`config.mk`:
```
export PLATFORM = ihp-sg13g2
export DESIGN_NAME = mem_port_arbiter
export DESIGN_NICKNAME = d
export VERILOG_FILES = /design/src/rtl/mem_port_arbiter.sv
export SDC_FILE = /design/constraint.sdc
export NUM_CORES = 1
export LEC_CHECK = 0
export BUFFER_PORTS_ARGS = -buffer_cell sg13g2_buf_2
export CAP_MARGIN = 20
export CORE_ASPECT_RATIO = 0.5
export CORE_MARGIN = 25
export CORE_UTILIZATION = 40
export DETAILED_ROUTE_END_ITERATION = 8
export PLACE_DENSITY = 0.71
export SKIP_LAST_GASP = 1
export SYNTH_ARGS = -nofsm -noshare
export SYNTH_HDL_FRONTEND = slang
export SYNTH_SLANG_ARGS = --single-unit
```
`constraint.sdc`:
```
create_clock -name clk -period 2.46 [get_ports clk]
set_input_delay 0.492 -clock clk [delete_from_list [all_inputs] [get_ports clk]]
set_output_delay 0.492 -clock clk [all_outputs]
set_load 0.05 [all_outputs]
```
`src/rtl/mem_port_arbiter.sv`:
```
// Two-requester arbiter (CPU / DMA) for a single fixed-wait-state memory port.
// Round-robin on contention; request fields are latched at grant.
module mem_port_arbiter #(
  parameter int ADDR_W = 32,
  parameter int DATA_W = 32,
  parameter int WAIT   = 2
) (
  input  logic              clk,
  input  logic              rst,
  input  logic              cpuReq,
  input  logic              cpuWe,
  input  logic [ADDR_W-1:0] cpuAddr,
  input  logic [DATA_W-1:0] cpuWdata,
  output logic [DATA_W-1:0] cpuRdata,
  output logic              cpuAck,
  input  logic              dmaReq,
  input  logic              dmaWe,
  input  logic [ADDR_W-1:0] dmaAddr,
  input  logic [DATA_W-1:0] dmaWdata,
  output logic [DATA_W-1:0] dmaRdata,
  output logic              dmaAck,
  output logic              memEn,
  output logic              memWe,
  output logic [ADDR_W-1:0] memAddr,
  output logic [DATA_W-1:0] memWdata,
  input  logic [DATA_W-1:0] memRdata,
  output logic              owner
);

  typedef enum logic [1:0] {
    IDLE   = 2'b00,
    ACCESS = 2'b01,
    RESP   = 2'b10
  } state_t;

  state_t            state, nextState;
  logic              lastGrant;
  logic              weReg;
  logic [ADDR_W-1:0] addrReg;
  logic [DATA_W-1:0] wdataReg;
  logic [3:0]        waitCnt;

  logic grant;
  logic grantSel;
  logic capture;

  always_comb begin
    nextState = state;
    grant     = 1'b0;
    grantSel  = 1'b0;
    capture   = 1'b0;
    case (state)
      IDLE: begin
        if (cpuReq && dmaReq) begin
          grant    = 1'b1;
          grantSel = ~lastGrant;
        end else if (cpuReq) begin
          grant    = 1'b1;
          grantSel = 1'b0;
        end else if (dmaReq) begin
          grant    = 1'b1;
          grantSel = 1'b1;
        end
        if (grant) nextState = ACCESS;
      end
      ACCESS: begin
        if (waitCnt == 4'd0) begin
          capture   = ~weReg;
          nextState = RESP;
        end
      end
      RESP:    nextState = IDLE;
      default: nextState = IDLE;
    endcase
  end

  always_ff @(posedge clk or negedge rst) begin
    if (!rst) begin
      state     <= IDLE;
      lastGrant <= 1'b1;
      owner     <= 1'b0;
      weReg     <= 1'b0;
      addrReg   <= '0;
      wdataReg  <= '0;
      waitCnt   <= '0;
      cpuRdata  <= '0;
      dmaRdata  <= '0;
    end else begin
      state <= nextState;
      if (grant) begin
        owner     <= grantSel;
        lastGrant <= grantSel;
        weReg     <= grantSel ? dmaWe    : cpuWe;
        addrReg   <= grantSel ? dmaAddr  : cpuAddr;
        wdataReg  <= grantSel ? dmaWdata : cpuWdata;
        waitCnt   <= 4'(WAIT - 1);
      end else if (state == ACCESS && waitCnt != 4'd0) begin
        waitCnt <= waitCnt - 4'd1;
      end
      if (capture) begin
        if (owner) dmaRdata <= memRdata;
        else       cpuRdata <= memRdata;
      end
    end
  end

  // Decoded from the state register so an async reset drops memEn/memWe at once.
  assign memEn    = (state == ACCESS);
  assign memWe    = (state == ACCESS) && weReg;
  assign memAddr  = addrReg;
  assign memWdata = wdataReg;
  assign cpuAck   = (state == RESP) && !owner;
  assign dmaAck   = (state == RESP) &&  owner;

endmodule

```
`ihp-sg13g2_excerpts/config.mk`:
```
# Some lines of ihp-sg13g2/config.mk
# A value set with ?= is a default, which the design's own settings replace.
export DONT_USE_CELLS += \
sg13g2_lgcp_1 \
sg13g2_sighold \
sg13g2_slgcp_1 \
sg13g2_dfrbp_2
export MIN_ROUTING_LAYER    ?= Metal2
export MAX_ROUTING_LAYER    ?= Metal5
```
`ihp-sg13g2_excerpts/tech.lef`:
```
# Some lines of ihp-sg13g2/lef/sg13g2_tech.lef
LAYER Metal2
  TYPE ROUTING ;
  DIRECTION VERTICAL ;
  PITCH 0.48 ;
  WIDTH 0.20 ;
END Metal2
LAYER Metal3
  TYPE ROUTING ;
  DIRECTION HORIZONTAL ;
  PITCH 0.42 ;
  WIDTH 0.20 ;
END Metal3
LAYER Metal4
  TYPE ROUTING ;
  DIRECTION VERTICAL ;
  PITCH 0.48 ;
  WIDTH 0.20 ;
END Metal4
LAYER Metal5
  TYPE ROUTING ;
  DIRECTION HORIZONTAL ;
  PITCH 0.42 ;
  WIDTH 0.20 ;
END Metal5
# Some lines of ihp-sg13g2/lef/sg13g2_stdcell.lef
SITE CoreSite
  CLASS CORE ;
  SIZE 0.48 BY 3.78 ;
END CoreSite
```
`ihp-sg13g2_excerpts/setRC.tcl`:
```
# Some lines of ihp-sg13g2/setRC.tcl
# kohm/um and pF/um, for estimates until the routed wires are extracted.
set_layer_rc -layer Metal2 -resistance 2.53519E-03 -capacitance 1.69121E-04
set_layer_rc -layer Metal3 -resistance 1.54329E-03 -capacitance 1.82832E-04
set_layer_rc -layer Metal4 -resistance 6.31424E-04 -capacitance 1.66454E-04
set_layer_rc -layer Metal5 -resistance 6.84051E-04 -capacitance 8.57431E-05
set_wire_rc -signal -resistance 2.07259E-03 -capacitance 1.73072E-04
set_wire_rc -clock -resistance 2.48603E-03 -capacitance 1.44812E-04
```
`ihp-sg13g2_excerpts/cells.lib`:
```
/* Excerpt of the cell library that the flow read, with its values unchanged. It holds, for a
   selection of cell families, the type with the most total area after synthesis of the first run.
   It also covers part of the worst setup path after layout of the first run. Some of that path's
   arcs have their delay table, with only the index points near the path's slews and loads.
   Everything else is left out. */
/* ihp-sg13g2/lib/sg13g2_stdcell_typ_1p20V_25C.lib */
library (sg13g2_stdcell_typ_1p20V_25C) {
  delay_model : table_lookup;
  capacitive_load_unit (1,pf);
  leakage_power_unit : "1pW";
  time_unit : "1ns";
  voltage_unit : "1V";
  input_threshold_pct_fall : 50;
  input_threshold_pct_rise : 50;
  nom_temperature : 25;
  nom_voltage : 1.2;
  output_threshold_pct_fall : 50;
  output_threshold_pct_rise : 50;
  slew_lower_threshold_pct_fall : 20;
  slew_lower_threshold_pct_rise : 20;
  slew_upper_threshold_pct_fall : 80;
  slew_upper_threshold_pct_rise : 80;
  operating_conditions (sg13g2_stdcell_typ_1p20V_25C) {
    process : 1;
    temperature : 25;
    voltage : 1.2;
  }
  lu_table_template (TIMING_DELAY_7x7ds1) {
    variable_1 : input_net_transition;
    variable_2 : total_output_net_capacitance;
  }
  cell (sg13g2_a22oi_1) {
    area : 10.8486;
    cell_leakage_power : 138.865;
    pin (Y) {
      direction : "output";
      function : "!((A1*A2)+(B1*B2))";
    }
    pin (A1) {
      direction : "input";
      capacitance : 0.00310361;
    }
    pin (A2) {
      direction : "input";
      capacitance : 0.00309569;
    }
    pin (B1) {
      direction : "input";
      capacitance : 0.00303787;
    }
    pin (B2) {
      direction : "input";
      capacitance : 0.00301539;
    }
  }
  cell (sg13g2_buf_2) {
    area : 9.072;
    pin (X) {
      direction : "output";
      function : "A";
      timing () {
        related_pin : "A";
        timing_sense : positive_unate;
        timing_type : combinational;
        cell_rise (TIMING_DELAY_7x7ds1) {
          index_1 ("0.0186, 0.0966, 0.174, 0.3294");
          index_2 ("0.0468, 0.078");
          values ( \
            "0.126202, 0.169967", \
            "0.164723, 0.20844", \
            "0.190429, 0.234213", \
            "0.229717, 0.272788" \
          );
        }
      }
    }
    pin (A) {
      direction : "input";
      capacitance : 0.00261926;
    }
  }
  cell (sg13g2_dfrbpq_1) {
    area : 48.9888;
    cell_leakage_power : 510.516;
    pin (Q) {
      direction : "output";
      function : "IQ";
      timing () {
        related_pin : "CLK";
        timing_sense : non_unate;
        timing_type : rising_edge;
        cell_rise (TIMING_DELAY_7x7ds1) {
          index_1 ("0.0186, 0.0966, 0.174");
          index_2 ("0.001, 0.0234");
          values ( \
            "0.156312, 0.221556", \
            "0.193883, 0.259702", \
            "0.219552, 0.28525" \
          );
        }
      }
    }
    pin (CLK) {
      direction : "input";
      capacitance : 0.00276968;
    }
    pin (D) {
      direction : "input";
      capacitance : 0.00141962;
    }
    pin (RESET_B) {
      direction : "input";
      capacitance : 0.00508666;
    }
    ff (IQ,IQN) {
      clear : "RESET_B'";
      clocked_on : "CLK";
      next_state : "D";
    }
  }
  cell (sg13g2_inv_1) {
    area : 5.4432;
    pin (Y) {
      direction : "output";
      function : "!(A)";
      timing () {
        related_pin : "A";
        timing_sense : negative_unate;
        timing_type : combinational;
        cell_rise (TIMING_DELAY_7x7ds1) {
          index_1 ("0.174, 0.3294, 0.6408");
          index_2 ("0.001, 0.0234");
          values ( \
            "0.0494593, 0.16103", \
            "0.06145, 0.213087", \
            "0.0755205, 0.288689" \
          );
        }
      }
    }
    pin (A) {
      direction : "input";
      capacitance : 0.00286745;
    }
  }
  cell (sg13g2_mux2_1) {
    area : 18.144;
    cell_leakage_power : 246.339;
    pin (X) {
      direction : "output";
      function : "(!S*A0)+(S*A1)";
    }
    pin (A0) {
      direction : "input";
      capacitance : 0.00278055;
    }
    pin (A1) {
      direction : "input";
      capacitance : 0.00288461;
    }
    pin (S) {
      direction : "input";
      capacitance : 0.00505031;
    }
  }
  cell (sg13g2_nand2b_1) {
    area : 9.072;
    pin (Y) {
      direction : "output";
      function : "!(!A_N*B)";
      timing () {
        related_pin : "B";
        timing_sense : negative_unate;
        timing_type : combinational;
        cell_fall (TIMING_DELAY_7x7ds1) {
          index_1 ("0.0186, 0.0966, 0.174");
          index_2 ("0.0234, 0.039");
          values ( \
            "0.132506, 0.196462", \
            "0.167966, 0.232847", \
            "0.198831, 0.266945" \
          );
        }
      }
    }
    pin (A_N) {
      direction : "input";
      capacitance : 0.00224218;
    }
    pin (B) {
      direction : "input";
      capacitance : 0.00302537;
    }
  }
  cell (sg13g2_o21ai_1) {
    area : 9.072;
    cell_leakage_power : 126.64;
    pin (Y) {
      direction : "output";
      function : "!((A1+A2)*B1)";
    }
    pin (A1) {
      direction : "input";
      capacitance : 0.00337155;
    }
    pin (A2) {
      direction : "input";
      capacitance : 0.0033406;
    }
    pin (B1) {
      direction : "input";
      capacitance : 0.00320963;
    }
  }
}
```
* The excerpt's cells in the synthesized netlist of the first run *
instances and area
  cell type         count  total area (um^2)
  dfrbpq_1          137    6711.5
  mux2_1            60     1088.6
  a22oi_1           65     705.2
  o21ai_1           62     562.5
  inv_1             70     381.0
  nand2b_1          9      81.6
  buf_2             3      27.2
  other types (16)  62     729.4
  all cells         468    10287.0

* Cell delays on the worst setup path of the routed design of the first run *
Loads are pin plus wire capacitance. Wire resistance can move a delay away from a plain table lookup.

start of the path
  kind = reg-to-output
  launch clock arrival = 0.3542 ns

arc by arc
  cell type  arc       transitions   wire delay to the input (ns)  slew at the input (ns)  output load (pF)  cell delay (ns)
  dfrbpq_1   CLK to Q  rise to rise  0.0000                        0.0255                  0.0157            0.2025
  nand2b_1   B to Y    rise to fall  0.0001                        0.0721                  0.0380            0.2169
  inv_1      A to Y    fall to rise  0.0004                        0.2241                  0.0136            0.1232
  buf_2      A to X    rise to rise  0.0000                        0.1014                  0.0590            0.1823

end of the path
  data arrival time = 1.0816 ns
  required time = 1.9680 ns
  setup slack = 0.8864 ns

==> results of run 1 <==
sequential cells by signal (all words and copies together), names as in the netlist:
register   count
waitCnt        4
lastGrant      1
state          2
memWdata      32
dmaRdata      32
cpuRdata      32
weReg          1
owner          1
memAddr       32
worst max path at each step:
stage / depth (start not counted) / start / end
after floorplan: 2 / owner / dmaAck
after detailed placement: 8 / cpuReq / memAddr[2]
final: 3 / state[0] / memEn
after CTS: 3 / state[0] / memEn
after global routing: 3 / state[0] / memEn
after global placement: 8 / cpuReq / memWdata[27]
where the power goes:
| part | total, mW | internal [mW] | switching (mW) |
|---|---|---|---|
| Combinational | 4.27 | 1.34 | 2.93 |
| Clock | 2.73 | 1.93 | 0.798 |
| Sequential | 4.94 | 4.56 | 0.379 |
| Total | 11.9 | 7.84 | 4.11 |
cell usage in the layout, fill, tap and decap left out, drive strengths merged, types with 2 or more instances in the layout:
master | netlist | layout
a22oi | 65 | 65
nand2 | 3 | 3
dfrbpq | 137 | 137
inv | 70 | 79
nor2 | 6 | 6
mux2 | 64 | 64
o21ai | 62 | 62
buf | 30 | 412
a21oi | 7 | 7
nor3 | 8 | 8
nand2b | 9 | 9
a21o | 2 | 2
layer usage:
layer / up-vias / wire, um / GRT usage (%)
Metal3: 106 / 9170 / 9.47
Metal4: 0 / 981 / 0.0680
Metal5: - / 0 / 0
Metal1: 2524 / - / -
Metal2: 2367 / 19300 / 25.8
worst min-delay path, stage by stage (launching register included):
cell and delay [ns]:
dfrbpq_1 0.17, inv_1 0.03, a22oi_1 0.05
logic make-up after synthesis:
group | share of synthesized area (%)
AO/OA/AOI/OAI | 13.2
multiplexers | 11.4
flip-flops | 65.2
buffers and inverters | 7.32
AND/OR/NAND/NOR | 2.89
per-stage QoR:
step                utilization [%]  setup WS (ns)
finish                         59.1          0.886
global route                   59.1          0.795
CTS                            59.1          0.870
detailed placement             52.8          0.763
global placement               52.8          0.824
floorplan                         -           1.03
final cells by class:
| type | count | area share (%) |
|---|---|---|
| sequential | 137 | 45.8 |
| timing repair buffer | 363 | 21.7 |
| clock inverter | 9 | 0.334 |
| inverter | 70 | 2.60 |
| clock buffer | 49 | 10.3 |
| multi-input combinational | 231 | 19.3 |
==> flow_metrics.env, run 1 <==
export IMPL_ys_seq_area_share_pct=65.2
export IMPL_slew_violations=0
export IMPL_synthCells=468
export IMPL_detail_route_wl_per_cell_um=34.3
export IMPL_synth_area_leader_cell="dfrbpq_1"
export IMPL_reg2reg_from="waitCnt[0]"
export IMPL_reg2regPathDepth=6
export IMPL_io_buffers=298
export IMPL_cts_tree="built"
export IMPL_fin_crit_ns=1.57
export IMPL_end_kind="primary output"
export IMPL_multi_input_area_sq_um=2830
export IMPL_postSynthAreaPerCell_sq_um=22.0
export IMPL_netlist_cell_type_count=23
export IMPL_cpPeakStageDelay_ns=0.22
export IMPL_grt_max_degree=17
export IMPL_rows=29
export IMPL_power_density_nw_per_um2=816
export IMPL_ant_nets=0
export IMPL_ir_drop_uv=9450
export IMPL_hold_class="reg -> reg"
export IMPL_clockBufferDepth=3
export IMPL_synth_area_leaders="dfrbpq_1 65%, mux2_1 11%, a22oi_1 6.9%"
export IMPL_gp_congestion=0.550
export IMPL_final_area_sq_um=14600
export IMPL_clk_latency_ns=0.36
export IMPL_place_area_sq_um=13100
export IMPL_power_static_leakage_nw=753
export IMPL_max_slew_worst_pin_slew_ns=0.256
export IMPL_p_total_mw=11.9
export IMPL_synthDominantCellAreaShare_pct=65.2
export IMPL_track_usage_pct=8.33
export IMPL_register_area_sq_um=6710
export IMPL_cts_setup_buffers=0
export IMPL_hold_path_depth=2
export IMPL_grt_pass1_wl_um=41800
export IMPL_hold_end="memAddr[31]"
export IMPL_synth_most_common_cell="dfrbpq_1"
export IMPL_cpLargestDelayFamily="buffers and inverters"
export IMPL_synth_flop_cell="dfrbpq_1"
export IMPL_vias=4997
export IMPL_clkSinkCount=137
export IMPL_antenna_found_initial=0
export IMPL_drv_fanout=1
export IMPL_drv_cap=0
export IMPL_start_util_pct=41.5
export IMPL_fmax_ghz=0.635
export IMPL_violations="max-fanout violations"
export IMPL_synth_area_sq_um=10300
export IMPL_final_setup_viol_count=0
export IMPL_worstHoldStart="memAddr[31]"
export IMPL_chipHeight_um=163
export IMPL_slowest_stage="nand2b_1"
export IMPL_r2r_end="cpuRdata[21]"
export IMPL_crit_type="reg -> out"
export IMPL_diodes=0
export IMPL_startpoint_type="flop"
export IMPL_die_x_um=277
export IMPL_first_pass_iters=4
export IMPL_fin_crit_sh_pct=64.0
export IMPL_path_cells="nand2b_1, inv_1, buf_2"
export IMPL_fillers=1294
export IMPL_grt_setup_unrepaired="false"
export IMPL_holdWs_ns=0.295
export IMPL_syn_num_nets=634
export IMPL_critical_path_max_fanout=8
export IMPL_drive_gt1_share_pct=41.4
export IMPL_grt_pass1_vias=5172
export IMPL_fin_tns_setup_ns=0
export IMPL_clkTransAtPathRegs_ns=0.03
export IMPL_die_area_sq_um=45200
export IMPL_synth_common_cells="137 x dfrbpq_1, 70 x inv_1, 65 x a22oi_1"
export IMPL_tapCellCount=0
export IMPL_viasPerCell=5.82
export IMPL_ys_warn_count=1
export IMPL_status="finished, violations left"
export IMPL_r2r_slack_ns=0.94
export IMPL_cts_made_buffers=49
export IMPL_layoutNonFillerInstCount=859
export IMPL_place_inst=801
export IMPL_hold_viol=0
export IMPL_syn_to_final_growth_pct=42.4
export IMPL_htreeDepth=5
export IMPL_grt_overflow=0
export IMPL_synth_seq_cells=137
export IMPL_core_area_sq_um=24800
export IMPL_path_buf_inv=2
export IMPL_cts_root_buf="buf_8"
export IMPL_drtIter0Drc=305
export IMPL_drc=0
export IMPL_dp_hpwl_um=24100
export IMPL_io_pins=299
export IMPL_arrival_ns=1.08
export IMPL_critPathRequiredTime_ns=1.97
export IMPL_cts_resized=0
export IMPL_ctsHoldBuffers=0
export IMPL_fin_nets=1018
export IMPL_fin_skew_ns=0.0135
export IMPL_slew_headroom_pct=89.8
export IMPL_totalWireLength_um=29500
(Power assumes the default switching activity.)
==> run 2, diff against run 1 <==
--- a/config.mk
+++ b/config.mk
@@ -5,13 +5,14 @@
 export SDC_FILE = /design/constraint.sdc
 export NUM_CORES = 1
 export LEC_CHECK = 0
+export ABC_AREA = 1
 export BUFFER_PORTS_ARGS = -buffer_cell sg13g2_buf_2
 export CAP_MARGIN = 20
 export CORE_ASPECT_RATIO = 0.5
 export CORE_MARGIN = 25
 export CORE_UTILIZATION = 40
 export DETAILED_ROUTE_END_ITERATION = 8
-export PLACE_DENSITY = 0.71
+export PLACE_DENSITY = 0.69
 export SKIP_LAST_GASP = 1
 export SYNTH_ARGS = -nofsm -noshare
 export SYNTH_HDL_FRONTEND = slang
==> constraint.sdc (replaced) <==
create_clock -name clk -period 1.65 [get_ports clk]
set_input_delay 0.33 -clock clk [delete_from_list [all_inputs] [get_ports clk]]
set_output_delay 0.33 -clock clk [all_outputs]
set_load 0.05 [all_outputs]
==> run 2 against run 1 <==
Net effect: the flow still finishes with violations (max-fanout violations); largest power group unchanged; sequential share of layout area shrank 1.8 points; core utilization shrank 1.9 points; total power grew 49%; clock skew shrank 0.0063 ns; final area grew 4.2%; synthesized area grew 8.1%; largest cell class unchanged; global-route usage grew 0.074 points; synthesized cell count grew 38%; via count grew 16%.
==> flow_metrics.env, run 2 <==
export IMPL_fin_tns_setup_ns=0
export IMPL_synth_area_leaders="dfrbpq_1 60%, nand2_1 17%, nand3_1 5.6%"
export IMPL_synth_most_common_cell="nand2_1"
export IMPL_fin_crit_ns=1.42
export IMPL_io_pins=299
export IMPL_core_area_sq_um=26700
export IMPL_synth_common_cells="267 x nand2_1, 137 x dfrbpq_1, 69 x nand3_1"
export IMPL_syn_to_final_growth_pct=37.3
export IMPL_synthXorXnorAreaFrac_pct=0.261
export IMPL_rows=30
export IMPL_drtIter0Drc=298
export IMPL_cts_resized=0
export IMPL_routed_wl_metal4_um=1120
export IMPL_ys_warn_count=1
export IMPL_syn_num_nets=814
export IMPL_netlist_cell_type_count=20
export IMPL_cts_made_buffers=49
export IMPL_antenna_found_initial=0
export IMPL_die_area_sq_um=48000
export IMPL_fin_nets=1208
export IMPL_ys_seq_area_share_pct=60.4
export IMPL_cts_root_buf="buf_8"
export IMPL_end_kind="primary output"
export IMPL_dp_hpwl_um=25900
export IMPL_htreeDepth=5
export IMPL_violations="max-fanout violations"
export IMPL_mostFrequentLayoutCell="buf_2"
export IMPL_arrival_ns=1.09
export IMPL_start_util_pct=41.7
export IMPL_vias=5784
export IMPL_synth_area_sq_um=11100
export IMPL_synthMuxAreaShare_pct=0
export IMPL_track_usage_pct=8.41
export IMPL_drive_gt1_share_pct=35.1
export IMPL_clockBufferDepth=3
export IMPL_hold_class="in -> reg"
export IMPL_startpoint_type="flop"
export IMPL_clk_latency_ns=0.36
export IMPL_fin_crit_sh_pct=86.1
export IMPL_diodes=0
export IMPL_grt_max_degree=17
export IMPL_ant_nets=0
export IMPL_slew_violations=0
export IMPL_drv_fanout=1
export IMPL_place_inst=991
export IMPL_viasPerCell=5.51
export IMPL_power_density_nw_per_um2=1160
export IMPL_synth_comb_area_leader="simple AND/OR/NAND/NOR gates"
export IMPL_synth_area_leader_cell="dfrbpq_1"
export IMPL_yosys_area_share_simple_pct=24.9
export IMPL_crit_type="reg -> out"
export IMPL_place_ws_ns=0.308
export IMPL_power_static_leakage_nw=826
export IMPL_cts_setup_buffers=0
export IMPL_totalWireLength_um=31200
export IMPL_drv_cap=0
export IMPL_fin_ws_ns=0.229
export IMPL_grt_overflow=0
export IMPL_tapCellCount=0
export IMPL_synth_seq_cells=137
export IMPL_drc=0
export IMPL_clkSinkCount=137
export IMPL_critical_path_max_fanout=5
export IMPL_fmax_ghz=0.704
export IMPL_ir_drop_uv=34000
export IMPL_die_x_um=286
export IMPL_ctsHoldBuffers=0
export IMPL_status="finished, violations left"
export IMPL_grt_pass1_wl_um=45700
export IMPL_clkTransAtPathRegs_ns=0.03
export IMPL_final_setup_viol_count=0
export IMPL_detail_route_wl_per_cell_um=29.8
export IMPL_synth_flop_cell="dfrbpq_1"
export IMPL_synth_compound_area_share_pct=5.58
export IMPL_fin_skew_ns=0.00716
export IMPL_max_slew_worst_pin_slew_ns=0.254
export IMPL_io_buffers=298
export IMPL_cts_tree="built"
export IMPL_holdWs_ns=0.149
export IMPL_layoutNonFillerInstCount=1049
export IMPL_first_pass_iters=5
export IMPL_grt_pass1_vias=5910
export IMPL_grt_setup_unrepaired="false"
export IMPL_synthCells=648
export IMPL_gp_congestion=0.546
export IMPL_slew_headroom_pct=89.9
export IMPL_synthDominantCellAreaShare_pct=60.4
export IMPL_critPathRequiredTime_ns=1.32
export IMPL_hold_viol=0
export IMPL_wl_metal3_um=10200
export IMPL_chipHeight_um=168
export IMPL_drt_metal2_wl_um=19900
export IMPL_postSynthAreaPerCell_sq_um=17.2
export IMPL_layout_common_cells="307 x buf_2, 267 x nand2_1, 137 x dfrbpq_1"
[run 2: cell types whose count changed after synthesis, moves of 8 or more]
cell	change
a22oi_1	-65
nand2b_1	-8
nand3_1	+69
mux2_1	-60
buf_8	+12
inv_1	-23
nand2_1	+266
[run 2: cell families (layout without fill, tap and decap cells)]
logic type,Yosys count,count (layout)
flip-flops,137,137
AO/OA/AOI/OAI,68,68
XOR/XNOR,2,2
AND/OR/NAND/NOR,357,357
buffers and inverters,84,485
[run 2: layer usage]
layer	share of wire [%]	vias to the layer above	track usage [%]
Metal1	-	2966	-
Metal2	64	2697	24.7
Metal3	33	121	10.3
Metal4	3.6	0	0.179
Metal5	0	-	0
[run 2: cell type report]
cell class | instances | area, sq um
fillers | 1468 | 11400
flip-flops and latches | 137 | 6710
multi-input cells | 427 | 3420
repair buffers | 379 | 3310
clock buffers | 49 | 1500
inverters | 48 | 267
clock inverters | 9 | 49.0
[run 2: power by group]
part	internal (mW)	total, mW	switching (mW)
combinational	1.76	6.30	4.54
sequential	6.81	7.36	0.551
clock	2.89	4.12	1.23
[run 2: through the flow]
stage               total power, mW  utilization (%)  area [sq um]
CTS                            17.9             57.2         15300
global route                   18.6             57.2         15300
global placement               13.6             51.4         13700
detailed placement             13.8             51.4         13700
floorplan                      11.8                -         11100
finish                         17.8             57.2         15300
[run 2: final timing paths]
kind | startpoint | end | slack [ns] | depth (start not counted)
worst min register to register | cpuRdata[10] | cpuRdata[10] | 0.29 | 2
max in group asynchronous | rst | memAddr[26] | 0.87 | 3
worst max-delay path | state[0] | memWe | 0.23 | 5
worst max register to register | state[0] | dmaRdata[11] | 0.38 | 8
min in group asynchronous | rst | cpuRdata[16] | 0.33 | 2
worst min-delay path | cpuWdata[26] | memWdata[26] | 0.15 | 3
[run 2: worst max-delay path, cell delays in order (launching register included)]
cell      delay [ns]
dfrbpq_1        0.27
inv_4           0.04
nor2_2          0.11
inv_1           0.08
nor2_1          0.07
buf_2           0.16
==> run 3, diff against run 2 <==
--- a/config.mk
+++ b/config.mk
@@ -6,13 +6,12 @@
 export NUM_CORES = 1
 export LEC_CHECK = 0
 export ABC_AREA = 1
-export BUFFER_PORTS_ARGS = -buffer_cell sg13g2_buf_2
 export CAP_MARGIN = 20
 export CORE_ASPECT_RATIO = 0.5
 export CORE_MARGIN = 25
 export CORE_UTILIZATION = 40
 export DETAILED_ROUTE_END_ITERATION = 8
-export PLACE_DENSITY = 0.69
+export DONT_BUFFER_PORTS = 1
 export SKIP_LAST_GASP = 1
 export SYNTH_ARGS = -nofsm -noshare
 export SYNTH_HDL_FRONTEND = slang
==> run 3 against run 2 <==
Net effect: the flow still finishes with violations (max-fanout violations); first-iteration DRC count shrank 25%; sequential cell count stayed put; critical path depth fell by 2; fmax is 7.2% lower; non-clock buffer count decreased by 316; setup slack worse by 0.11 ns; total power decreased by 7.0%; critical path type unchanged; critical endpoint is now dmaAck; highest routed layer unchanged.
==> flow_metrics.env, run 3 (same netlist as run 2, synthesis figures left out) <==
export IMPL_fin_skew_ns=0.0101
export IMPL_place_inst=675
export IMPL_slew_headroom_pct=88.1
export IMPL_violations="max-fanout violations"
export IMPL_syn_to_final_growth_pct=11.7
export IMPL_track_usage_pct=7.41
export IMPL_arrival_ns=1.20
export IMPL_die_area_sq_um=48000
export IMPL_grt_max_degree=138
export IMPL_clkSinkCount=137
export IMPL_rows=30
export IMPL_grt_pass1_vias=4806
export IMPL_core_area_sq_um=26700
export IMPL_cts_tree="built"
export IMPL_io_buffers=0
export IMPL_viasPerCell=6.48
export IMPL_fin_ws_ns=0.119
export IMPL_grt_setup_unrepaired="false"
export IMPL_chipHeight_um=168
export IMPL_power_density_nw_per_um2=1330
export IMPL_diodes=0
export IMPL_layoutNonFillerInstCount=733
export IMPL_reg2regPathDepth=9
export IMPL_fin_nets=892
export IMPL_r2r_end="memAddr[13]"
export IMPL_final_setup_viol_count=0
export IMPL_place_area_sq_um=10900
export IMPL_clk_latency_ns=0.36
export IMPL_reg2reg_from="state[0]"
export IMPL_hold_class="in -> async"
export IMPL_fin_crit_sh_pct=92.8
export IMPL_tapCellCount=0
export IMPL_ctsHoldBuffers=0
export IMPL_startpoint_type="flop"
export IMPL_first_pass_iters=5
export IMPL_drive_gt1_share_pct=9.00
export IMPL_io_pins=299
export IMPL_p_total_mw=16.5
export IMPL_fillers=1558
export IMPL_grt_pass1_wl_um=39800
export IMPL_totalWireLength_um=27700
export IMPL_drc=0
export IMPL_antenna_found_initial=0
export IMPL_power_static_leakage_nw=971
export IMPL_fmax_ghz=0.653
export IMPL_htreeDepth=5
export IMPL_drv_cap=0
export IMPL_drtIter0Drc=223
export IMPL_start_util_pct=41.7
export IMPL_grt_overflow=0
export IMPL_cts_resized=0
export IMPL_drv_fanout=1
export IMPL_max_slew_worst_pin_slew_ns=0.299
export IMPL_critical_path_max_fanout=4
export IMPL_mostFrequentLayoutCell="nand2_1"
export IMPL_fin_tns_setup_ns=0
export IMPL_ant_nets=0
export IMPL_slew_violations=0
export IMPL_vias=4749
export IMPL_fin_crit_ns=1.53
export IMPL_ir_drop_uv=14600
export IMPL_layout_common_cells="267 x nand2_1, 137 x dfrbpq_1, 69 x nand3_1"
export IMPL_dp_hpwl_um=22200
export IMPL_cts_root_buf="buf_8"
export IMPL_clkTransAtPathRegs_ns=0.03
export IMPL_die_x_um=286
export IMPL_status="finished, violations left"
export IMPL_clockBufferDepth=3
export IMPL_cts_setup_buffers=0
export IMPL_crit_type="reg -> out"
export IMPL_place_ws_ns=0.183
export IMPL_end_kind="primary output"
export IMPL_detail_route_wl_per_cell_um=37.8
export IMPL_cts_made_buffers=49
export IMPL_critPathRequiredTime_ns=1.32
export IMPL_hold_viol=0
export IMPL_r2r_slack_ns=0.26
export IMPL_gp_congestion=0.549
export IMPL_final_area_sq_um=12400
==> run 3: cell count changes in the layout (fill, tap and decap cells not counted) <==
cell | before | now
buf_2 | 307 | 5
buf_1 | 71 | 57
==> run 3: worst max path at each step <==
stage	start	end	slack, ns	cells after the start
after floorplan	owner	dmaAck	0.37	2
after global placement	dmaReq	memWdata[0]	0.39	8
after detailed placement	dmaReq	memAddr[13]	0.18	10
after CTS	owner	dmaAck	0.08	3
after global routing	owner	dmaAck	0.02	3
final	owner	dmaAck	0.12	3
==> run 3: routing by layer <==
metal   track usage, %  vias to the layer above  wire length (um)
Metal5               0                        -                 0
Metal2            22.0                     2304             17700
Metal4           0.143                        0               882
Metal3            8.93                      107              9130
Metal1               -                     2338                 -
==> run 3: area by class of cell <==
type	count	area (sq um)	share of cell area, %
inverter	48	267	2.15
timing repair buffer	63	474	3.81
clock inverter	9	49.0	0.394
multi-input combinational	427	3420	27.5
sequential	137	6710	54.0
clock buffer	49	1500	12.1
==> run 3: metrics by stage <==
stage / utilization (%) / hold slack (ns)
4_1_cts: 46.6 / 0.0697
5_1_grt: 46.6 / 0.0636
3_5_place_dp: 40.7 / 0.283
6_report: 46.6 / 0.0840
2_1_floorplan: - / 0.259
3_3_place_gp: 40.7 / 0.280
==> run 3: where the power goes <==
| part | total [mW] | switching (mW) | internal, mW |
|---|---|---|---|
| Clock | 4.08 | 1.19 | 2.88 |
| Sequential | 10.3 | 3.48 | 6.83 |
| Combinational | 2.14 | 1.29 | 0.845 |
==> run 3: critical path, cell delays in order (launching register included) <==
cell and delay (ns):
dfrbpq_1 0.36, inv_1 0.14, nor3_1 0.11, buf_1 0.24
